$ cat config.mk
export PLATFORM = asap7
export DESIGN_NAME = groove_scan_synth_flat
export DESIGN_NICKNAME = d
export VERILOG_FILES = /design/src/rtl/groove_pkg.sv /design/src/rtl/groove_scan_synth_if.sv /design/src/rtl/groove_offset_mul.sv /design/src/rtl/groove_scan_synth.sv /design/src/flat_wrapper.sv
export SDC_FILE = /design/constraint.sdc
export NUM_CORES = 2
export LEC_CHECK = 0
export ABC_AREA = 1
export BUFFER_PORTS_ARGS = -buffer_cell BUFx2_ASAP7_75t_R
export CORE_ASPECT_RATIO = 1.5
export CORE_MARGIN = 2.5
export CORE_UTILIZATION = 50
export CORNER = BC
export CTS_CLUSTER_SIZE = 8
export DETAILED_ROUTE_END_ITERATION = 16
export PLACE_DENSITY = 0.8
export SYNTH_ARGS = -nofsm -noshare
export SYNTH_HDL_FRONTEND = slang
export SYNTH_SLANG_ARGS = --single-unit
$ cat constraint.sdc
# times in ps, capacitances in fF
create_clock -name clk -period 1901 [get_ports clk]
set_clock_uncertainty 5 [all_clocks]
set_input_delay 190.1 -clock clk [delete_from_list [all_inputs] [get_ports clk]]
set_output_delay 190.1 -clock clk [all_outputs]
set_load 2 [all_outputs]
$ cat src/rtl/groove_pkg.sv
// Shared constants, FSM state and scan-length clamp for the groove-scan synthesizer.
// Imported by groove_offset_mul and groove_scan_synth.
package groove_pkg;

  localparam int SAMPLE_W = 16;
  localparam int TIME_W   = 32;
  localparam int MIN_SCAN = 4;

  typedef enum logic {
    IDLE = 1'b0,
    SCAN = 1'b1
  } state_t;

  function automatic logic [TIME_W-1:0] clamp_scan(
    input logic [TIME_W-1:0] afll,
    input logic [TIME_W-1:0] min_len
  );
    return (afll < min_len) ? min_len : afll;
  endfunction

endpackage

$ cat src/rtl/groove_scan_synth_if.sv
// Sample stream handshake feeding the scan synthesizer.
// master: sample_in/sample_valid out, sample_ready in; slave: the reverse.
interface groove_scan_synth_if;
  logic [15:0] sample_in;
  logic        sample_valid;
  logic        sample_ready;

  modport master (
    output sample_in,
    output sample_valid,
    input  sample_ready
  );

  modport slave (
    input  sample_in,
    input  sample_valid,
    output sample_ready
  );
endinterface

$ cat src/rtl/groove_offset_mul.sv
// Registered 16x32 unsigned multiply returning product bits [47:16].
// Ports: clk, reset_n (sync, low), clear, start, a, b -> product, valid.
module groove_offset_mul
  import groove_pkg::*;
(
  input  logic              clk,
  input  logic              reset_n,
  input  logic              clear,
  input  logic              start,
  input  logic [SAMPLE_W-1:0] a,
  input  logic [TIME_W-1:0] b,
  output logic [TIME_W-1:0] product,
  output logic              valid
);

  localparam int FULL_W = SAMPLE_W + TIME_W;

  logic [FULL_W-1:0] a_ext;
  logic [FULL_W-1:0] b_ext;
  logic [TIME_W-1:0] hi;

  assign a_ext = {{TIME_W{1'b0}}, a};
  assign b_ext = {{SAMPLE_W{1'b0}}, b};
  assign hi    = TIME_W'((a_ext * b_ext) >> SAMPLE_W);

  always_ff @(posedge clk) begin
    if (!reset_n || clear) begin
      product <= '0;
      valid   <= 1'b0;
    end else if (start) begin
      product <= hi;
      valid   <= 1'b1;
    end
  end

endmodule

$ cat src/rtl/groove_scan_synth.sv
// Groove-scan stimulus generator: alternating LTR/RTL scans, one sig per scan.
// Ports: clk, reset_n (sync, low), enable, afll_ltr/rtl, smp (sample handshake),
// sync_start, dir, sig, timestamp, sig_time, underrun, underrun_count.
// Macro GSS_UNDERRUN_CNT_EN enables the saturating silent-scan counter.
module groove_scan_synth #(
  parameter int unsigned MIN_SCAN = groove_pkg::MIN_SCAN
) (
  input  logic        clk,
  input  logic        reset_n,
  input  logic        enable,
  input  logic [31:0] afll_ltr,
  input  logic [31:0] afll_rtl,
  groove_scan_synth_if.slave smp,
  output logic        sync_start,
  output logic        dir,
  output logic        sig,
  output logic [31:0] timestamp,
  output logic [31:0] sig_time,
  output logic        underrun,
  output logic [15:0] underrun_count
);

  import groove_pkg::*;

  localparam logic [TIME_W-1:0] MIN_LEN = TIME_W'(MIN_SCAN);

  state_t              state;
  logic [TIME_W-1:0]   cnt;
  logic [TIME_W-1:0]   d_len;
  logic [TIME_W-1:0]   cur_off;
  logic [TIME_W-1:0]   ts;
  logic [TIME_W-1:0]   sig_ts;
  logic                dir_q;
  logic                pending;
  logic                go;
  logic                armed;
  logic                unr;
  logic [SAMPLE_W-1:0] smp_q;

  logic                in_scan;
  logic                last;
  logic                ready;
  logic                hs;
  logic                silent;
  logic                mul_clr;
  logic [TIME_W-1:0]   afll_nxt;
  logic [TIME_W-1:0]   d_nxt;
  logic [TIME_W-1:0]   off_clamp;
  logic [TIME_W-1:0]   prod;
  logic                prod_v;

  assign in_scan  = (state == SCAN);
  assign last     = in_scan && (cnt == d_len - 1);
  assign ready    = in_scan && !pending && (cnt <= d_len - 3);
  assign hs       = ready && smp.sample_valid;
  // afll of the scan the pending sample will land in.
  assign afll_nxt = dir_q ? afll_ltr : afll_rtl;
  assign d_nxt    = clamp_scan(afll_nxt, MIN_LEN);
  assign off_clamp = (prod > d_nxt - 1) ? d_nxt - 1 : prod;
  assign silent   = last && enable && !prod_v;
  assign mul_clr  = !in_scan || !enable || last;

  groove_offset_mul u_mul (
    .clk     (clk),
    .reset_n (reset_n),
    .clear   (mul_clr),
    .start   (go),
    .a       (smp_q ^ 16'h8000),
    .b       (afll_nxt),
    .product (prod),
    .valid   (prod_v)
  );

  always_ff @(posedge clk) begin
    if (!reset_n) begin
      state   <= IDLE;
      cnt     <= '0;
      d_len   <= MIN_LEN;
      cur_off <= '0;
      ts      <= '0;
      sig_ts  <= '0;
      dir_q   <= 1'b0;
      pending <= 1'b0;
      go      <= 1'b0;
      armed   <= 1'b0;
      unr     <= 1'b0;
      smp_q   <= '0;
    end else begin
      ts <= ts + 1'b1;
      go <= hs && enable;
      if (sig) sig_ts <= ts;
      unique case (state)
        IDLE: begin
          if (enable) begin
            state <= SCAN;
            cnt   <= '0;
            dir_q <= 1'b0;
            d_len <= clamp_scan(afll_ltr, MIN_LEN);
          end
        end
        SCAN: begin
          if (!enable) begin
            state   <= IDLE;
            cnt     <= '0;
            dir_q   <= 1'b0;
            pending <= 1'b0;
            armed   <= 1'b0;
          end else if (last) begin
            cnt     <= '0;
            dir_q   <= ~dir_q;
            d_len   <= d_nxt;
            pending <= 1'b0;
            armed   <= prod_v;
            if (prod_v) cur_off <= off_clamp;
            else        unr     <= 1'b1;
          end else begin
            cnt <= cnt + 1'b1;
            if (hs) begin
              pending <= 1'b1;
              smp_q   <= smp.sample_in;
            end
          end
        end
        default: state <= IDLE;
      endcase
    end
  end

`ifdef GSS_UNDERRUN_CNT_EN
  logic [15:0] unr_cnt;

  always_ff @(posedge clk) begin
    if (!reset_n) begin
      unr_cnt <= '0;
    end else if (silent && unr_cnt != 16'hFFFF) begin
      unr_cnt <= unr_cnt + 1'b1;
    end
  end

  assign underrun_count = unr_cnt;
`else
  assign underrun_count = '0;
`endif

  assign smp.sample_ready = ready;
  assign sync_start = in_scan && (cnt == '0);
  assign sig        = in_scan && armed && (cnt == cur_off);
  assign dir        = dir_q;
  assign timestamp  = ts;
  assign sig_time   = sig_ts;
  assign underrun   = unr;

endmodule

$ cat src/flat_wrapper.sv
// flat-port wrapper written by rule: the top's interface ports become plain ports
module groove_scan_synth_flat import groove_pkg::*;
#(
  parameter int unsigned MIN_SCAN = groove_pkg::MIN_SCAN
)
  (clk, reset_n, enable, afll_ltr, afll_rtl, sync_start, dir, sig, timestamp, sig_time, underrun, underrun_count, smp_sample_in, smp_sample_valid, smp_sample_ready);
  groove_scan_synth_if smp_i ();
  input  logic clk;
  input  logic reset_n;
  input  logic enable;
  input  logic [31:0] afll_ltr;
  input  logic [31:0] afll_rtl;
  output logic sync_start;
  output logic dir;
  output logic sig;
  output logic [31:0] timestamp;
  output logic [31:0] sig_time;
  output logic underrun;
  output logic [15:0] underrun_count;
  input wire logic [$bits(smp_i.sample_in)-1:0] smp_sample_in;
  input wire logic [$bits(smp_i.sample_valid)-1:0] smp_sample_valid;
  output wire logic [$bits(smp_i.sample_ready)-1:0] smp_sample_ready;
  assign smp_i.sample_in = smp_sample_in;
  assign smp_i.sample_valid = smp_sample_valid;
  assign smp_sample_ready = smp_i.sample_ready;
  groove_scan_synth #(.MIN_SCAN(MIN_SCAN)) u_core (.clk(clk), .reset_n(reset_n), .enable(enable), .afll_ltr(afll_ltr), .afll_rtl(afll_rtl), .smp(smp_i), .sync_start(sync_start), .dir(dir), .sig(sig), .timestamp(timestamp), .sig_time(sig_time), .underrun(underrun), .underrun_count(underrun_count));
endmodule
==> flow_metrics.env <==
export IMPL_status="complete, no violations"
export IMPL_final_core_util_pct=52.4
export IMPL_chipHeight_um=43.2
export IMPL_crit_required_ps=1960
export IMPL_ff2ff_path_depth=26
export IMPL_drive_gt1_share_pct=21.5
export IMPL_rsz0062_at_grt="no"
export IMPL_ir_drop_uv=1320
export IMPL_slew_headroom_pct=21.9
export IMPL_final_max_slew_viol_count=0
export IMPL_cts_setup_buffers=0
export IMPL_htreeDepth=1
export IMPL_synth_avg_cell_area_um2=0.108
export IMPL_post_dp_hpwl_um=10100
export IMPL_syn_inst=4506
export IMPL_crit_path_end_kind="flip-flop"
export IMPL_grt_pass1_wl_um=18500
export IMPL_drt_pre_antenna_iters=5
export IMPL_syn_cell_area_um2=486
export IMPL_cts_max_path_buffers=3
export IMPL_coreArea_um2=959
export IMPL_cp_arrival_ps=918
export IMPL_grt_pass1_vias=34500
export IMPL_placed_cell_area_um2=492
export IMPL_postCtsHoldBufs=0
export IMPL_avgViaCountPerCell=7.25
export IMPL_finalSetupTns_ps=0
export IMPL_setup_viol=0
export IMPL_ant_nets=0
export IMPL_drt_iter0_drc=662
export IMPL_num_rows=140
export IMPL_hold_depth=1
export IMPL_min_period_ps=859
export IMPL_grt_usage_pct=11.2
export IMPL_max_cap_viol_count=0
export IMPL_die_w_um=30.4
export IMPL_yosys_warnings=1
export IMPL_critPathKind="flip-flop to flip-flop"
export IMPL_start_util_pct=50.6
export IMPL_stdcell_count=4873
export IMPL_gp_congestion=0.645
export IMPL_nets=5006
export IMPL_cts_resized=0
export IMPL_max_slew_worst_pin_slew_ps=250
export IMPL_clk_pin_slew_ps=9
export IMPL_yosysTopAreaCell="FAx1"
export IMPL_synth_area_leaders="FAx1, DFFHQNx1, NOR2x1"
export IMPL_numCtsBuffers=30
export IMPL_tritoncts="built"
export IMPL_port_buffers=152
export IMPL_finalHoldViolCount=0
export IMPL_dieArea_mm2=0.00131
export IMPL_synthDistinctLibCells=43
export IMPL_hold_path_class="flip-flop to flip-flop"
export IMPL_ios=169
export IMPL_grt_overflow_total=0
export IMPL_clock_root_buffer="BUFx8"
export IMPL_power_density_mw_per_mm2=1700
export IMPL_diodes=0
export IMPL_drt_total_wl_um=12300
export IMPL_num_vias=35300
export IMPL_p_total_mw=0.853
export IMPL_area_growth_pct=3.58
export IMPL_wire_per_inst_um=2.53
export IMPL_period_share_pct=45.2
export IMPL_synth_top_area_share_pct=17.2
export IMPL_clock_fmax_ghz=1.16
export IMPL_path_max_fanout=49
export IMPL_synth_seq_cells=215
export IMPL_p_leak_nw=357
export IMPL_clk_latency_ps=82
export IMPL_start_kind="flip-flop"
export IMPL_grt_max_degree=66
export IMPL_finalInstanceArea_um2=503
export IMPL_ys_seq_area_share_pct=12.9
export IMPL_drc=0
export IMPL_clock_sinks=215
export IMPL_post_place_cells=4832
-- cells in the mapped netlist (all sizes together) --
master,number
OR5,13
DFFHQN,215
AOI21,188
OA22,2
AND5,15
AND3,138
BUF,210
NAND3,42
TIELO,1
NAND2,540
OAI22,3
FA,409
NOR2,563
NOR3,22
OAI21,128
MAJ,18
AOI221,1
AO221,6
AOI22,6
XOR2,262
AND2,286
AND4,25
OA21,53
INV,1003
AOI211,2
OA211,44
OR4,25
AO21,211
OR2,18
XNOR2,32
AO22,19
AO31,1
AO32,5
-- logic make-up (layout without fill, tap and decap cells) --
| group | Yosys count | count (layout) | share of synthesized area [%] |
|---|---|---|---|
| AO/OA/AOI/OAI | 669 | 669 | 14.9 |
| XOR/XNOR | 294 | 294 | 9.71 |
| adder cells (fa/ha/maj) | 427 | 427 | 17.7 |
| buffers and inverters | 1213 | 1214 | 12.6 |
| flip-flops | 215 | 215 | 12.9 |
| other | 1 | 16 | 0.00901 |
| AND/OR/NAND/NOR | 1687 | 1687 | 32.2 |
-- power breakdown --
group | internal, mW | switching (mW) | total, mW
registers | 0.175 | 0.00742 | 0.183
clock network | 0.148 | 0.0831 | 0.231
logic | 0.188 | 0.250 | 0.439
-- layout make-up --
class / instances / area [µm²]
multi-input combinational: 3077 / 362
clock inverter: 1 / 0.554
timing repair buffer: 170 / 12.8
tap: 351 / 10.2
tie: 16 / 0.700
inverter: 1003 / 43.9
clock buffer: 40 / 9.91
sequential: 215 / 62.7
fill: 4953 / 456
-- final timing paths --
| path | start | slack, ps | end |
|---|---|---|---|
| setup / recovery | u_core.dir$_SDFFE_PN0P_ | 1042 | u_core.u_mul.product[23]$_SDFFE_PP0P_ |
| hold / removal | u_core.u_mul.valid$_SDFFE_PP0P_ | 35 | u_core.u_mul.valid$_SDFFE_PP0P_ |
| setup reg to reg | u_core.dir$_SDFFE_PN0P_ | 1042 | u_core.u_mul.product[23]$_SDFFE_PP0P_ |
| hold reg to reg | u_core.u_mul.valid$_SDFFE_PP0P_ | 35 | u_core.u_mul.valid$_SDFFE_PP0P_ |
-- layer usage --
layer  global-route usage, %  vias to the layer above  wire (µm)
M1                         -                    12700          -
M2                      19.9                    19400       3200
M3                      25.2                     2741       6480
M4                      4.23                      534       1790
M5                      4.59                       16        822
M6                    0.0322                        6         12
M7                     0.122                        -         18
-- cell usage in the layout, fill, tap and decap left out, types with 3 or more instances in the layout --
master,n
OAI22x1,3
NAND2x2,15
BUFx8,3
OA21x2,53
BUFx2,161
NOR2x1,546
INVx1,998
BUFx3,18
AND2x2,286
NAND3x2,6
AND5x1,15
OA211x2,44
AOI22x1,6
OAI21x1,128
XOR2x2,262
XNOR2x2,32
MAJx2,18
NAND3x1,36
NAND2x1,525
FAx1,409
NOR3x1,19
OR2x2,18
AOI21x1,188
AND3x1,138
NOR3x2,3
AO22x1,19
OR4x1,25
AND4x1,25
AO21x1,211
TIELOx1,16
DFFHQNx1,214
NOR2x2,17
AO221x1,6
OR5x1,13
BUFx16f,27
AO32x1,5
INVx2,5
-- sequential cells by signal (all words and copies together), names as in the netlist --
name	flops
u_core.go	1
u_core.underrun	1
u_core.armed	1
u_core.cur_off	32
u_core.cnt	32
u_core.smp_q	16
u_core.dir	1
u_core.d_len	32
u_core.u_mul.product	32
u_core.sig_time	32
u_core.in_scan	1
u_core.timestamp	32
u_core.pending	1
u_core.u_mul.valid	1
-- worst max-delay path, cell delays in order (launching register included) --
cell and delay (ps):
DFFHQNx3 97, BUFx3 79, NAND2x1 36, INVx1 12, NOR2x1 68, NOR2x1 33
FAx1 41, INVx1 15, FAx1 52, NOR2x1 19, FAx1 32, INVx1 13
FAx1 29, INVx1 14, FAx1 47, XNOR2x2 30, OR4x1 23, AO21x1 22
NAND2x1 12, AOI21x1 11, OAI21x1 12, AOI21x1 16, OAI21x1 17, AOI21x1 14
OAI21x1 17, XNOR2x2 28, AOI21x1 8
-- metrics by stage --
stage | hold WS (ps) | setup slack (ps)
floorplan | 31.8 | 1147
global placement | 34.0 | 1065
detailed placement | 34.2 | 1053
CTS | 34.5 | 1050
global route | 35.1 | 1012
finish | 34.8 | 1042
Power figures use the tool's default switching activity.
